**config.mk**
```make
export PLATFORM = asap7
export DESIGN_NAME = bus_arbiter_flat
export DESIGN_NICKNAME = d
export VERILOG_FILES = /design/src/rtl/bus_arbiter_if.sv /design/src/rtl/bus_arbiter.sv /design/src/flat_wrapper.sv
export SDC_FILE = /design/constraint.sdc
export NUM_CORES = 1
export LEC_CHECK = 0
export ABC_AREA = 1
export ABC_CLOCK_PERIOD_IN_PS = 1240
export BUFFER_PORTS_ARGS = -buffer_cell BUFx2_ASAP7_75t_R
export CAP_MARGIN = 0
export CORE_AREA = 1.2 1.2 15.3 15.5
export CORNER = WC
export CTS_CLUSTER_DIAMETER = 25
export DETAILED_ROUTE_END_ITERATION = 8
export DIE_AREA = 0 0 16.5 16.7
export PLACE_DENSITY = 0.82
export SLEW_MARGIN = 20
export SYNTH_ARGS = -nofsm -noshare
export SYNTH_HDL_FRONTEND = slang
export SYNTH_SLANG_ARGS = --single-unit
export TNS_END_PERCENT = 20
```
**constraint.sdc**
```tcl
# times in ps, capacitances in fF
create_clock -name clk -period 1240 [get_ports clk]
set_input_delay 186 -clock clk [delete_from_list [all_inputs] [get_ports clk]]
set_output_delay 186 -clock clk [all_outputs]
set_load 5 [all_outputs]
```
**src/rtl/bus_arbiter_if.sv**
```systemverilog
// Cache-side and bus-side handshake bundle for bus_arbiter.
// master = arbiter view; slave = caches/bus-pins view.
interface bus_arbiter_if #(
    parameter int DW = 64,
    parameter int TW = 13
);
    logic          p0_reqcyc,   p1_reqcyc;
    logic [DW-1:0] p0_req,      p1_req;
    logic [TW-1:0] p0_reqtag,   p1_reqtag;
    logic          p0_reqack,   p1_reqack;
    logic          p0_respcyc,  p1_respcyc;
    logic [DW-1:0] p0_resp,     p1_resp;
    logic [TW-1:0] p0_resptag,  p1_resptag;
    logic          p0_respack,  p1_respack;
    logic          bus_reqcyc;
    logic [DW-1:0] bus_req;
    logic [TW-1:0] bus_reqtag;
    logic          bus_reqack;
    logic          bus_respcyc;
    logic [DW-1:0] bus_resp;
    logic [TW-1:0] bus_resptag;
    logic          bus_respack;
    logic          arb_timeout;

    modport master (
        input  p0_reqcyc, p0_req, p0_reqtag, p0_respack,
        input  p1_reqcyc, p1_req, p1_reqtag, p1_respack,
        output p0_reqack, p0_respcyc, p0_resp, p0_resptag,
        output p1_reqack, p1_respcyc, p1_resp, p1_resptag,
        output bus_reqcyc, bus_req, bus_reqtag, bus_respack, arb_timeout,
        input  bus_reqack, bus_respcyc, bus_resp, bus_resptag
    );

    modport slave (
        output p0_reqcyc, p0_req, p0_reqtag, p0_respack,
        output p1_reqcyc, p1_req, p1_reqtag, p1_respack,
        input  p0_reqack, p0_respcyc, p0_resp, p0_resptag,
        input  p1_reqack, p1_respcyc, p1_resp, p1_resptag,
        input  bus_reqcyc, bus_req, bus_reqtag, bus_respack, arb_timeout,
        output bus_reqack, bus_respcyc, bus_resp, bus_resptag
    );
endinterface

```
**src/rtl/bus_arbiter.sv**
```systemverilog
// Round-robin arbiter sharing one system bus between I-cache (port 0) and D-cache (port 1).
// Latency: 1 cycle IDLE->REQ arbitration; request/response paths combinational once granted.
// Backpressure: losers see reqack=0 until IDLE; bus acks pass straight through. Watchdog: BUS_ARB_WATCHDOG_EN.
module bus_arbiter #(
    parameter int BUS_DATA_WIDTH  = 64,
    parameter int BUS_TAG_WIDTH   = 13,
    parameter int BEATS_PER_LINE  = 8,
    parameter int WATCHDOG_CYCLES = 1024
) (
    input  logic clk,
    input  logic reset,
    bus_arbiter_if.master bif
);
    localparam int CNT_W = $clog2(BEATS_PER_LINE) + 1;

    typedef enum logic [1:0] {IDLE, REQ, RESP} state_t;

    state_t                   state_q, state_d;
    logic                     grant_q, grant_d;
    logic                     last_q,  last_d;
    logic [CNT_W-1:0]         cnt_q,   cnt_d;
    logic [BUS_TAG_WIDTH-1:0] tag_q,   tag_d;

    logic owner_reqcyc, owner_respack;
    logic resp_fwd, resp_done, wd_fire;

    assign owner_reqcyc  = grant_q ? bif.p1_reqcyc  : bif.p0_reqcyc;
    assign owner_respack = grant_q ? bif.p1_respack : bif.p0_respack;
    // Beats carrying a foreign tag belong to nobody: neither forwarded nor acked.
    assign resp_fwd  = (state_q == RESP) && bif.bus_respcyc && (bif.bus_resptag == tag_q);
    assign resp_done = resp_fwd && owner_respack;

    always_ff @(posedge clk) begin
        if (!reset) begin
            state_q <= IDLE;
            grant_q <= 1'b0;
            last_q  <= 1'b1;
            cnt_q   <= '0;
            tag_q   <= '0;
        end else begin
            state_q <= state_d;
            grant_q <= grant_d;
            last_q  <= last_d;
            cnt_q   <= cnt_d;
            tag_q   <= tag_d;
        end
    end

`ifdef BUS_ARB_WATCHDOG_EN
    logic [31:0] wd_q, wd_d;

    assign wd_fire = (state_q == RESP) && (wd_q == 32'(WATCHDOG_CYCLES));

    always_comb begin
        wd_d = '0;
        if (state_q == RESP && !resp_done && !wd_fire) begin
            wd_d = wd_q + 32'd1;
        end
    end

    always_ff @(posedge clk) begin
        if (!reset) begin
            wd_q <= '0;
        end else begin
            wd_q <= wd_d;
        end
    end
`else
    assign wd_fire = 1'b0;
`endif

    always_comb begin
        state_d = state_q;
        grant_d = grant_q;
        last_d  = last_q;
        cnt_d   = cnt_q;
        tag_d   = tag_q;

        bif.p0_reqack   = 1'b0;
        bif.p1_reqack   = 1'b0;
        bif.p0_respcyc  = 1'b0;
        bif.p1_respcyc  = 1'b0;
        bif.p0_resp     = bif.bus_resp;
        bif.p1_resp     = bif.bus_resp;
        bif.p0_resptag  = bif.bus_resptag;
        bif.p1_resptag  = bif.bus_resptag;
        bif.bus_reqcyc  = 1'b0;
        bif.bus_req     = '0;
        bif.bus_reqtag  = '0;
        bif.bus_respack = 1'b0;
        bif.arb_timeout = wd_fire;

        case (state_q)
            IDLE: begin
                if (bif.p0_reqcyc || bif.p1_reqcyc) begin
                    grant_d = (bif.p0_reqcyc && bif.p1_reqcyc) ? ~last_q : bif.p1_reqcyc;
                    tag_d   = grant_d ? bif.p1_reqtag : bif.p0_reqtag;
                    cnt_d   = '0;
                    state_d = REQ;
                end
            end
            REQ: begin
                bif.bus_reqcyc = owner_reqcyc;
                bif.bus_req    = grant_q ? bif.p1_req    : bif.p0_req;
                bif.bus_reqtag = grant_q ? bif.p1_reqtag : bif.p0_reqtag;
                bif.p0_reqack  = !grant_q && bif.bus_reqack;
                bif.p1_reqack  =  grant_q && bif.bus_reqack;
                if (owner_reqcyc && bif.bus_reqack) begin
                    if (tag_q[BUS_TAG_WIDTH-1]) begin
                        last_d  = grant_q;
                        cnt_d   = '0;
                        state_d = RESP;
                    end else if (cnt_q == CNT_W'(BEATS_PER_LINE)) begin
                        // address beat plus a full line of data has gone out
                        last_d  = grant_q;
                        cnt_d   = '0;
                        state_d = IDLE;
                    end else begin
                        cnt_d = cnt_q + 1'b1;
                    end
                end
            end
            RESP: begin
                bif.p0_respcyc  = !grant_q && resp_fwd;
                bif.p1_respcyc  =  grant_q && resp_fwd;
                bif.bus_respack = resp_done;
                if (resp_done) begin
                    if (cnt_q == CNT_W'(BEATS_PER_LINE - 1)) begin
                        cnt_d   = '0;
                        state_d = IDLE;
                    end else begin
                        cnt_d = cnt_q + 1'b1;
                    end
                end
                if (wd_fire) begin
                    cnt_d   = '0;
                    state_d = IDLE;
                end
            end
            default: state_d = IDLE;
        endcase

        // While reset is held the arbiter presents a quiet bus regardless of state.
        if (!reset) begin
            bif.p0_reqack   = 1'b0;
            bif.p1_reqack   = 1'b0;
            bif.p0_respcyc  = 1'b0;
            bif.p1_respcyc  = 1'b0;
            bif.bus_reqcyc  = 1'b0;
            bif.bus_req     = '0;
            bif.bus_reqtag  = '0;
            bif.bus_respack = 1'b0;
            bif.arb_timeout = 1'b0;
        end
    end
endmodule
```
**src/flat_wrapper.sv**
```systemverilog
// flat-port wrapper written by rule: the top's interface ports become plain ports
module bus_arbiter_flat 
#(
    parameter int BUS_DATA_WIDTH  = 64,
    parameter int BUS_TAG_WIDTH   = 13,
    parameter int BEATS_PER_LINE  = 8,
    parameter int WATCHDOG_CYCLES = 1024
)
  (clk, reset, bif_p0_reqcyc, bif_p0_req, bif_p0_reqtag, bif_p0_respack, bif_p1_reqcyc, bif_p1_req, bif_p1_reqtag, bif_p1_respack, bif_p0_reqack, bif_p0_respcyc, bif_p0_resp, bif_p0_resptag, bif_p1_reqack, bif_p1_respcyc, bif_p1_resp, bif_p1_resptag, bif_bus_reqcyc, bif_bus_req, bif_bus_reqtag, bif_bus_respack, bif_arb_timeout, bif_bus_reqack, bif_bus_respcyc, bif_bus_resp, bif_bus_resptag);
  bus_arbiter_if bif_i ();
  input  logic clk;
  input  logic reset;
  input wire logic [$bits(bif_i.p0_reqcyc)-1:0] bif_p0_reqcyc;
  input wire logic [$bits(bif_i.p0_req)-1:0] bif_p0_req;
  input wire logic [$bits(bif_i.p0_reqtag)-1:0] bif_p0_reqtag;
  input wire logic [$bits(bif_i.p0_respack)-1:0] bif_p0_respack;
  input wire logic [$bits(bif_i.p1_reqcyc)-1:0] bif_p1_reqcyc;
  input wire logic [$bits(bif_i.p1_req)-1:0] bif_p1_req;
  input wire logic [$bits(bif_i.p1_reqtag)-1:0] bif_p1_reqtag;
  input wire logic [$bits(bif_i.p1_respack)-1:0] bif_p1_respack;
  output wire logic [$bits(bif_i.p0_reqack)-1:0] bif_p0_reqack;
  output wire logic [$bits(bif_i.p0_respcyc)-1:0] bif_p0_respcyc;
  output wire logic [$bits(bif_i.p0_resp)-1:0] bif_p0_resp;
  output wire logic [$bits(bif_i.p0_resptag)-1:0] bif_p0_resptag;
  output wire logic [$bits(bif_i.p1_reqack)-1:0] bif_p1_reqack;
  output wire logic [$bits(bif_i.p1_respcyc)-1:0] bif_p1_respcyc;
  output wire logic [$bits(bif_i.p1_resp)-1:0] bif_p1_resp;
  output wire logic [$bits(bif_i.p1_resptag)-1:0] bif_p1_resptag;
  output wire logic [$bits(bif_i.bus_reqcyc)-1:0] bif_bus_reqcyc;
  output wire logic [$bits(bif_i.bus_req)-1:0] bif_bus_req;
  output wire logic [$bits(bif_i.bus_reqtag)-1:0] bif_bus_reqtag;
  output wire logic [$bits(bif_i.bus_respack)-1:0] bif_bus_respack;
  output wire logic [$bits(bif_i.arb_timeout)-1:0] bif_arb_timeout;
  input wire logic [$bits(bif_i.bus_reqack)-1:0] bif_bus_reqack;
  input wire logic [$bits(bif_i.bus_respcyc)-1:0] bif_bus_respcyc;
  input wire logic [$bits(bif_i.bus_resp)-1:0] bif_bus_resp;
  input wire logic [$bits(bif_i.bus_resptag)-1:0] bif_bus_resptag;
  assign bif_i.p0_reqcyc = bif_p0_reqcyc;
  assign bif_i.p0_req = bif_p0_req;
  assign bif_i.p0_reqtag = bif_p0_reqtag;
  assign bif_i.p0_respack = bif_p0_respack;
  assign bif_i.p1_reqcyc = bif_p1_reqcyc;
  assign bif_i.p1_req = bif_p1_req;
  assign bif_i.p1_reqtag = bif_p1_reqtag;
  assign bif_i.p1_respack = bif_p1_respack;
  assign bif_p0_reqack = bif_i.p0_reqack;
  assign bif_p0_respcyc = bif_i.p0_respcyc;
  assign bif_p0_resp = bif_i.p0_resp;
  assign bif_p0_resptag = bif_i.p0_resptag;
  assign bif_p1_reqack = bif_i.p1_reqack;
  assign bif_p1_respcyc = bif_i.p1_respcyc;
  assign bif_p1_resp = bif_i.p1_resp;
  assign bif_p1_resptag = bif_i.p1_resptag;
  assign bif_bus_reqcyc = bif_i.bus_reqcyc;
  assign bif_bus_req = bif_i.bus_req;
  assign bif_bus_reqtag = bif_i.bus_reqtag;
  assign bif_bus_respack = bif_i.bus_respack;
  assign bif_arb_timeout = bif_i.arb_timeout;
  assign bif_i.bus_reqack = bif_bus_reqack;
  assign bif_i.bus_respcyc = bif_bus_respcyc;
  assign bif_i.bus_resp = bif_bus_resp;
  assign bif_i.bus_resptag = bif_bus_resptag;
  bus_arbiter #(.BUS_DATA_WIDTH(BUS_DATA_WIDTH), .BUS_TAG_WIDTH(BUS_TAG_WIDTH), .BEATS_PER_LINE(BEATS_PER_LINE), .WATCHDOG_CYCLES(WATCHDOG_CYCLES)) u_core (.clk(clk), .reset(reset), .bif(bif_i));
endmodule
```
==> flow_metrics.tcl, run 1 <==
set metrics [dict create \
    portBuffers 283 \
    dr.first_iter.drc_count 82 \
    cp.arrival_ps 670 \
    syn_nets 891 \
    cts_inserted_buffers 3 \
    cp_max_fo 45 \
    hold_viol 0 \
    critPathRequiredTime_ps 1054 \
    cap_violations 0 \
    leakage_uw 0.990 \
    grt_pass1_wl_um 2990 \
    cts_sinks 21 \
    crit_buf_inv 3 \
    crit_chain "INVx3, BUFx2, AO21x1, AND2x2, BUFx2" \
    synthToLayoutAreaGrowth_pct 16.9 \
    synth_common_cells "183 x BUFx2, 162 x AND2x2, 109 x AO21x1, 28 x NAND2x1, 23 x AND3x1" \
    first_pass_iters 2 \
    status "complete, no violations" \
    syn_inst 652 \
    syn_area_um2 62.1 \
    worst_slew_pin_slew_ps 221 \
    yosysWarningCount 1 \
    yosys.area.top_type "AND2x2" \
    drt_wl_total_um 2080 \
    period_share_pct 69.1 \
    cts_buffer_depth 2 \
    grt_pass1_vias 5472 \
    cts-root-buf "BUFx4" \
    antenna_cells 0 \
    path_clk_slew_ps 37 \
    grt_start_max_net_pins 78 \
    pin_count 477 \
    wl_per_cell_um 2.42 \
    fp.dieH_um 16.7 \
    synth-seq-area-share_pct 9.86 \
    synth_seq_cells 21 \
    period_minus_slack_ps 856 \
    p_per_area_mw_per_mm2 2100 \
    place_congestion 0.608 \
    cpMostUsedCell "BUFx2" \
    die-area_um2 276 \
    insertion_delay_ps 76 \
    criticalPathCategory "reg2out" \
    grt_usage_pct 8.57 \
    ir_drop_mv 0.723 \
    drive_gt1_share_pct 65.6 \
    synth_cell_types 36 \
    setup_violations 0 \
    skew_ps 4.63 \
    detail-route-antenna-nets 0 \
    hold_class "reg2reg" \
    crit_slowest_cell "DFFHQNx3" \
    viasPerCell 6.55 \
    grt_overflow 0 \
    crit_path_end_kind "output pin" \
    slew_headroom_pct 31.0 \
    synth_ff_type "DFFHQNx1" \
    fmax_mhz 1170 \
    critPathTopFamily "buffers and inverters" \
    dpl.cell_count 853 \
    dp_hpwl_um 1790 \
    max_stage_delay_ps 183 \
    nNetsFinal 995 \
    ctsHtreeMaxLevel 1 \
    die_w_um 16.5 \
    async_flop_share_pct 0 \
    postCtsResizedCells 0 \
    instances_no_fill 859 \
    cts_hold_buf 0 \
    drc 0 \
    yosysMostFrequentCell "BUFx2" \
    finalMaxSlewViolations 0 \
    start_kind "flip-flop" \
    coreArea_um2 197 \
    rsz0062_at_grt "no" \
    synth.top_cell.area_share_pct 22.8 \
    vias 5623 \
    yosys-top-cells-area "AND2x2 23%, BUFx2 21%, AO21x1 15%, DFFHQNx1 9.9%, NAND2x1 3.9%" \
    initial_core_util_pct 31.5 \
    rows 52 \
    setup_tns_ps 0 \
    num-fill-cells 1014 \
    postCtsSetupRepairBufs 0 \
    cts_tree "built" \
    syn_area_per_cell_um2 0.0953 \
]
[logic make-up after synthesis]
group / count (synthesis) / synth area share [%]
AO/OA/AOI/OAI: 141 / 21.5
XOR/XNOR: 20 / 5.21
buffers and inverters: 213 / 25.4
flip-flops: 21 / 9.86
other: 1 / 0.0704
AND/OR/NAND/NOR: 256 / 38.0
[flip-flops by register name (all words and copies together), names as in the netlist]
name	flops
u_core.cnt_q	4
u_core.tag_q	13
u_core.grant_q	1
u_core.last_q	1
u_core.state_q	2
[path summary, 6_finish.rpt]
kind | start | endpoint | slack [ps] | cells after the start
min | u_core.last_q$_SDFFE_PN1P_ | u_core.last_q$_SDFFE_PN1P_ | 105 | 2
max reg2reg | u_core.grant_q$_SDFFE_PN0P_ | u_core.state_q[1]$_SDFFE_PN0P_ | 675 | 7
min reg2reg | u_core.last_q$_SDFFE_PN1P_ | u_core.last_q$_SDFFE_PN1P_ | 105 | 2
max | u_core.grant_q$_SDFFE_PN0P_ | bif_bus_req[62] | 384 | 5
[routing by layer]
metal / GRT usage [%] / vias to the layer above / routed length (µm)
M7: 0 / - / 0
M5: 5.19 / 43 / 231
M1: - / 2137 / -
M3: 14.7 / 447 / 814
M2: 14.8 / 2661 / 610
M6: 1.78 / 6 / 41
M4: 7.20 / 329 / 377
[worst reg2reg max path, stage delays in order, from the launching register on]
cell and delay (ps):
DFFHQNx3 183, INVx3 130, AO21x2 74, AO21x2 39, INVx2 13, AOI21x1 55
AOI21x1 32, AOI21x1 22
[placed cells by master, fill, tap and decap left out, drive strengths merged]
cell type and count:
BUF 293, AND2 164, AO21 113, NAND2 30, AND3 23, INV 23
NOR2 22, DFFHQN 21, OAI21 12, XOR2 12, AOI21 9, XNOR2 8
NAND3 7, NOR3 3, AND4 3, OR3 2, OA211 2, OR4 1
OR5 1, AOI221 1, OA21 1, AO22 1, OAI22 1, AOI22 1
TIELO 1
[through the flow]
stage	hold WS (ps)	total power (µW)	instance area (µm²)	util (%)	setup WS, ps
after global placement	103	140	71.5	36.3	489
after detailed placement	104	141	71.5	36.3	487
after CTS	105	152	72.1	36.6	397
after global routing	109	159	72.6	36.8	356
final	105	152	72.6	36.8	384
after floorplan	98.0	138	62.1	-	637
[cell type report]
type	count	area, µm²	share of cell area (%)
Multi-Input combinational cell	417	40.2	55.4
Timing Repair Buffer	289	21.5	29.6
Sequential cell	21	6.15	8.48
Tap cell	104	3.03	4.18
Inverter	23	1.20	1.65
Clock buffer	4	0.510	0.703
Tie cell	1	0.0437	0.0603
[report_power, final]
part | switching (µW) | internal (µW) | leakage [µW]
logic | 54.6 | 54.1 | 0.921
clock network | 5.08 | 6.06 | 0.00919
registers | 8.84 | 22.8 | 0.0597
No activity file was read; power rests on OpenSTA's default activity.
==> inputs of run 2 (changes only) <==
- ABC_CLOCK_PERIOD_IN_PS: 1240 -> 840
- CORE_AREA: 1.2 1.2 15.3 15.5 -> 1.2 1.2 15.4 15.6
- DIE_AREA: 0 0 16.5 16.7 -> 0 0 16.6 16.8
- PLACE_DENSITY: 0.82 -> 0.81
- clock period: 1240 -> 840 ps (I/O delays scaled with it)
==> run 2 against run 1 <==
  * Largest power group unchanged
  * Critical endpoint is now bif_bus_respack
  * Sequential power increased by 43%
  * Critical path depth unchanged
  * Setup slack got worse by 210 ps
  * Global-route usage increased by 0.12 points
  * Count of clock-buffer cells in the layout unchanged
==> flow_metrics.tcl, run 2 (same netlist as run 1, synthesis figures left out) <==
set metrics [dict create \
    pin_count 477 \
    instances_no_fill 859 \
    dp_slack_ps 251 \
    die_w_um 16.6 \
    grt_pass1_wl_um 3060 \
    grt_start_max_net_pins 83 \
    num-fill-cells 990 \
    die-area_um2 279 \
    cts_buffer_depth 2 \
    cts_sinks 21 \
    final_cell_mix "287 x BUFx2, 162 x AND2x2, 109 x AO21x1" \
    hold-worst-slack_ps 98.2 \
    fmax_mhz 1510 \
    cts_hold_buf 0 \
    hold_viol 0 \
    first_pass_iters 4 \
    finalPower_uw 230 \
    antenna_cells 0 \
    largest_register_ffs 13 \
    grt_pass1_vias 5503 \
    setup_violations 0 \
    slew_headroom_pct 15.8 \
    grt_usage_pct 8.70 \
    postCtsResizedCells 0 \
    worst_slew_pin_slew_ps 269 \
    insertion_delay_ps 77 \
    status "complete, no violations" \
    max_stage_delay_ps 119 \
    period_share_pct 79.1 \
    drive_gt1_share_pct 65.6 \
    critPathRequiredTime_ps 714 \
    mostFrequentLayoutCell "BUFx2" \
    path_clk_slew_ps 39 \
    ir_drop_mv 1.18 \
    leakage_uw 0.981 \
    rows 52 \
    cts_tree "built" \
    top_register "u_core.tag_q" \
    grt_overflow 0 \
    cp_max_fo 82 \
    setup_tns_ps 0 \
    portBuffers 283 \
    crit_path_end_kind "output pin" \
    seq_area_um2 6.15 \
    p_per_area_mw_per_mm2 3180 \
    finalMaxSlewViolations 0 \
    hold_class "in2reg" \
    cap_violations 0 \
    viasPerCell 6.59 \
    criticalPathCategory "reg2out" \
    crit_chain "BUFx5, AND2x4, AO21x2, AND4x2, BUFx2" \
    detail-route-antenna-nets 0 \
    skew_ps 5.07 \
    dp_hpwl_um 1820 \
    wl_per_cell_um 2.46 \
    worst_slack_ps 176 \
    start_kind "flip-flop" \
    period_minus_slack_ps 664 \
    rsz0062_at_grt "no" \
    reg_top3 "u_core.tag_q (13), u_core.cnt_q (4), u_core.state_q (2)" \
    synthToLayoutAreaGrowth_pct 16.7 \
    critPathTopFamily "flip-flops" \
    cts_inserted_buffers 3 \
    cts-root-buf "BUFx4" \
    place_congestion 0.603 \
    dpl.cell_count 855 \
    multi_input_area_um2 40.2 \
    crit_buf_inv 2 \
    postCtsSetupRepairBufs 0 \
    ctsHtreeMaxLevel 1 \
    initial_core_util_pct 31.3 \
    vias 5658 \
    drt_wl_total_um 2120 \
    fp.dieH_um 16.8 \
    coreArea_um2 199 \
    crit_slowest_cell "DFFHQNx3" \
    dr.first_iter.drc_count 78 \
    cp.arrival_ps 538 \
    nNetsFinal 995 \
    drc 0 \
]
-- run 2: power breakdown --
group          switching (µW)  total (µW)  leakage (µW)  internal, µW
Clock                    7.79        22.2        0.0149          14.4
Sequential               11.5        45.2        0.0597          33.7
Combinational            82.7         163         0.906          79.3
-- run 2: tightest hold or removal path, stage by stage --
cell and delay [ps]:
BUFx2 25, AO21x1 30, AND3x1 21
-- run 2: area by class of cell --
class	instances	area share [%]
multi-input combinational	417	55.4
timing repair buffer	289	29.2
sequential	21	8.49
tap	104	4.18
inverter	23	1.65
clock buffer	4	1.03
tie	1	0.0603
-- run 2: worst paths after layout --
kind                               startpoint                        endpoint  slack (ps)  cells after the start
setup / recovery  u_core.grant_q$_SDFFE_PN0P_                 bif_bus_respack         176                      5
hold / removal              bif_p1_reqtag[11]   u_core.tag_q[11]$_SDFFE_PN0P_          98                      3
setup reg to reg  u_core.grant_q$_SDFFE_PN0P_  u_core.state_q[0]$_SDFFE_PN0P_         283                      8
hold reg to reg    u_core.last_q$_SDFFE_PN1P_      u_core.last_q$_SDFFE_PN1P_         104                      2
-- run 2: per-layer routing --
metal	wire length, µm	GRT usage (%)	vias up
M1	-	-	2137
M2	675	16.2	2667
M3	767	13.7	471
M4	358	7.11	327
M5	259	5.40	52
M6	55	2.20	4
M7	0	0	-
-- run 2: per-stage QoR --
stage	instance area, µm²	util [%]
after floorplan	62.1	-
after global placement	71.8	36.1
after detailed placement	71.8	36.1
after CTS	72.5	36.5
after global routing	72.5	36.5
final	72.5	36.5
==> inputs of run 3 (changes only) <==
- ABC_AREA: 1 -> 0
- ABC_CLOCK_PERIOD_IN_PS: 840 -> 555
- CORE_AREA: 1.2 1.2 15.4 15.6 -> 1.2 1.2 15.3 15.5
- DIE_AREA: 0 0 16.6 16.8 -> 0 0 16.5 16.7
- PLACE_DENSITY: 0.81 -> 0.82
- clock period: 840 -> 555 ps (I/O delays scaled with it)
==> run 3 against run 2 <==
  * Critical path depth is the same
  * Sequential power is 3% lower
  * Hold slack lost 12 ps
  * Combinational power down 31%
  * Clock skew is 1.4 ps lower
  * Via count shrank 7.7%
  * Synthesized cell count down 5.8%
==> flow_metrics.tcl, run 3 <==
set metrics [dict create \
    status "complete, no violations" \
    top_register "u_core.tag_q" \
    insertion_delay_ps 75 \
    grt_usage_pct 7.26 \
    synth-seq-area-share_pct 10.7 \
    synth_common_cells "198 x BUFx2, 184 x AND2x2, 97 x AO21x1, 21 x DFFHQNx1, 16 x INVx1" \
    cts_sinks 21 \
    skew_ps 3.69 \
    hold_viol 0 \
    worst_slack_ps 5.11 \
    dr.first_iter.drc_count 107 \
    cts_hold_buf 0 \
    mostFrequentLayoutCell "BUFx2" \
    criticalPathCategory "reg2out" \
    yosysMostFrequentCell "BUFx2" \
    fmax_mhz 1820 \
    wl_per_cell_um 2.18 \
    synth.top_cell.area_share_pct 28.1 \
    portBuffers 283 \
    async_flop_share_pct 0 \
    cts_tree "built" \
    nNetsFinal 949 \
    period_share_pct 99.1 \
    period_minus_slack_ps 550 \
    syn_area_um2 57.3 \
    fin_util_pct 34.2 \
    place_area_um2 66.9 \
    cts_inserted_buffers 3 \
    die_w_um 16.5 \
    ir_drop_mv 0.953 \
    pin_count 477 \
    cts-root-buf "BUFx4" \
    setup_tns_ps 0 \
    syn_inst 614 \
    p_per_area_mw_per_mm2 2600 \
    antenna_cells 0 \
    finalPower_uw 175 \
    synth_adder_area_share_pct 0 \
    final_cell_area_um2 67.5 \
    syn_nets 853 \
    cp.arrival_ps 467 \
    vias 5225 \
    cap_violations 0 \
    die-area_um2 276 \
    synth_compound_area_share_pct 21.5 \
    syn_area_per_cell_um2 0.0933 \
    worst_slew_pin_slew_ps 188 \
    dp_hpwl_um 1490 \
    initial_core_util_pct 29.1 \
    first_pass_iters 4 \
    grt_pass1_vias 5012 \
    yosys.area.top_type "AND2x2" \
    final_cell_mix "286 x BUFx2, 184 x AND2x2, 97 x AO21x1" \
    hold_class "in2reg" \
    detail-route-antenna-nets 0 \
    yosys-top-cells-area "AND2x2 28%, BUFx2 25%, AO21x1 15%, DFFHQNx1 11%, OA211x2 2.6%" \
    synth_comb_area_leader "simple AND/OR/NAND/NOR gates" \
    fp.dieH_um 16.7 \
    start_kind "flip-flop" \
    critPathRequiredTime_ps 472 \
    finalMaxSlewViolations 0 \
    crit_path_end_kind "output pin" \
    grt_start_max_net_pins 81 \
    coreArea_um2 197 \
    grt_overflow 0 \
    drc 0 \
    rsz0062_at_grt "no" \
    leakage_uw 0.952 \
    synthToLayoutAreaGrowth_pct 17.8 \
    synth_cell_types 36 \
    grt_pass1_wl_um 2590 \
    path_clk_slew_ps 35 \
    dp_slack_ps 70.7 \
    largest_register_ffs 13 \
    synth_seq_cells 21 \
    place_congestion 0.577 \
    rows 52 \
    cts_buffer_depth 2 \
    synth_xor_area_share_pct 4.66 \
    yosysWarningCount 1 \
    reg_top3 "u_core.tag_q (13), u_core.cnt_q (4), u_core.state_q (2)" \
    synth_ff_type "DFFHQNx1" \
    drt_wl_total_um 1780 \
    drive_gt1_share_pct 73.2 \
    synth-simple-area-share_pct 35.6 \
    viasPerCell 6.43 \
    slew_headroom_pct 41.1 \
    cp_max_fo 80 \
    ctsHtreeMaxLevel 1 \
    setup_violations 0 \
]
-- run 3: path summary, 6_finish.rpt --
path	endpoint	slack, ps	cells past startpoint	from
min	u_core.tag_q[4]$_SDFFE_PN0P_	86	3	bif_p0_reqtag[4]
min reg2reg	u_core.last_q$_SDFFE_PN1P_	114	2	u_core.last_q$_SDFFE_PN1P_
max	bif_bus_reqtag[4]	5	5	u_core.state_q[1]$_SDFFE_PN0P_
max reg2reg	u_core.cnt_q[2]$_SDFFE_PN0P_	100	7	u_core.grant_q$_SDFFE_PN0P_
-- run 3: cell families (layout without fill, tap and decap cells) --
logic type	count (synthesis)	after routing
and+or+nand+nor	228	228
xor gates and xnor gates	16	16
other	1	1
DFF	21	21
AOI/OAI and AO/OA	129	129
buffers and inverters	219	314
-- run 3: final cells by class --
class	instances	area, µm²
Multi-Input combinational cell	373	35.4
Tap cell	104	3.03
Clock buffer	4	0.379
Inverter	18	0.875
Timing Repair Buffer	292	21.6
Sequential cell	21	6.15
Tie cell	1	0.0437
Fill cell	948	130
-- run 3: through the flow --
stage               hold slack (ps)  instances
floorplan                       108        614
CTS                            87.4        813
finish                         85.9        813
global route                   86.6        813
global placement                111        808
detailed placement              113        808
-- run 3: what timing repair did --
item	in CTS	in global routing
setup buffers	1	0
gates resized for setup	1	6
endpoints found under the setup margin	38	48
-- run 3: where the power goes --
part | total [µW] | leakage, µW | switching (µW) | internal, µW
Combinational | 112 | 0.887 | 52.1 | 58.9
Clock | 19.8 | 0.00589 | 10.7 | 9.02
Sequential | 43.8 | 0.0597 | 3.93 | 39.8
Total | 175 | 0.952 | 66.8 | 108
-- run 3: critical path, cell delays in order, from the launching register on --
cell and delay, ps:
DFFHQNx1 96, BUFx3 49, AND3x1 30, BUFx8 51
AND2x2 69, BUFx2 44
-- run 3: routing by layer --
| metal | wire (µm) | global-route usage [%] | share of wire (%) | vias up |
|---|---|---|---|---|
| M4 | 301 | 4.40 | 17 | 303 |
| M6 | 19 | 0.856 | 1.1 | 0 |
| M7 | 0 | 0 | 0 | - |
| M1 | - | - | - | 1994 |
| M5 | 211 | 4.73 | 12 | 49 |
| M3 | 702 | 12.5 | 40 | 444 |
| M2 | 541 | 14.0 | 30 | 2435 |
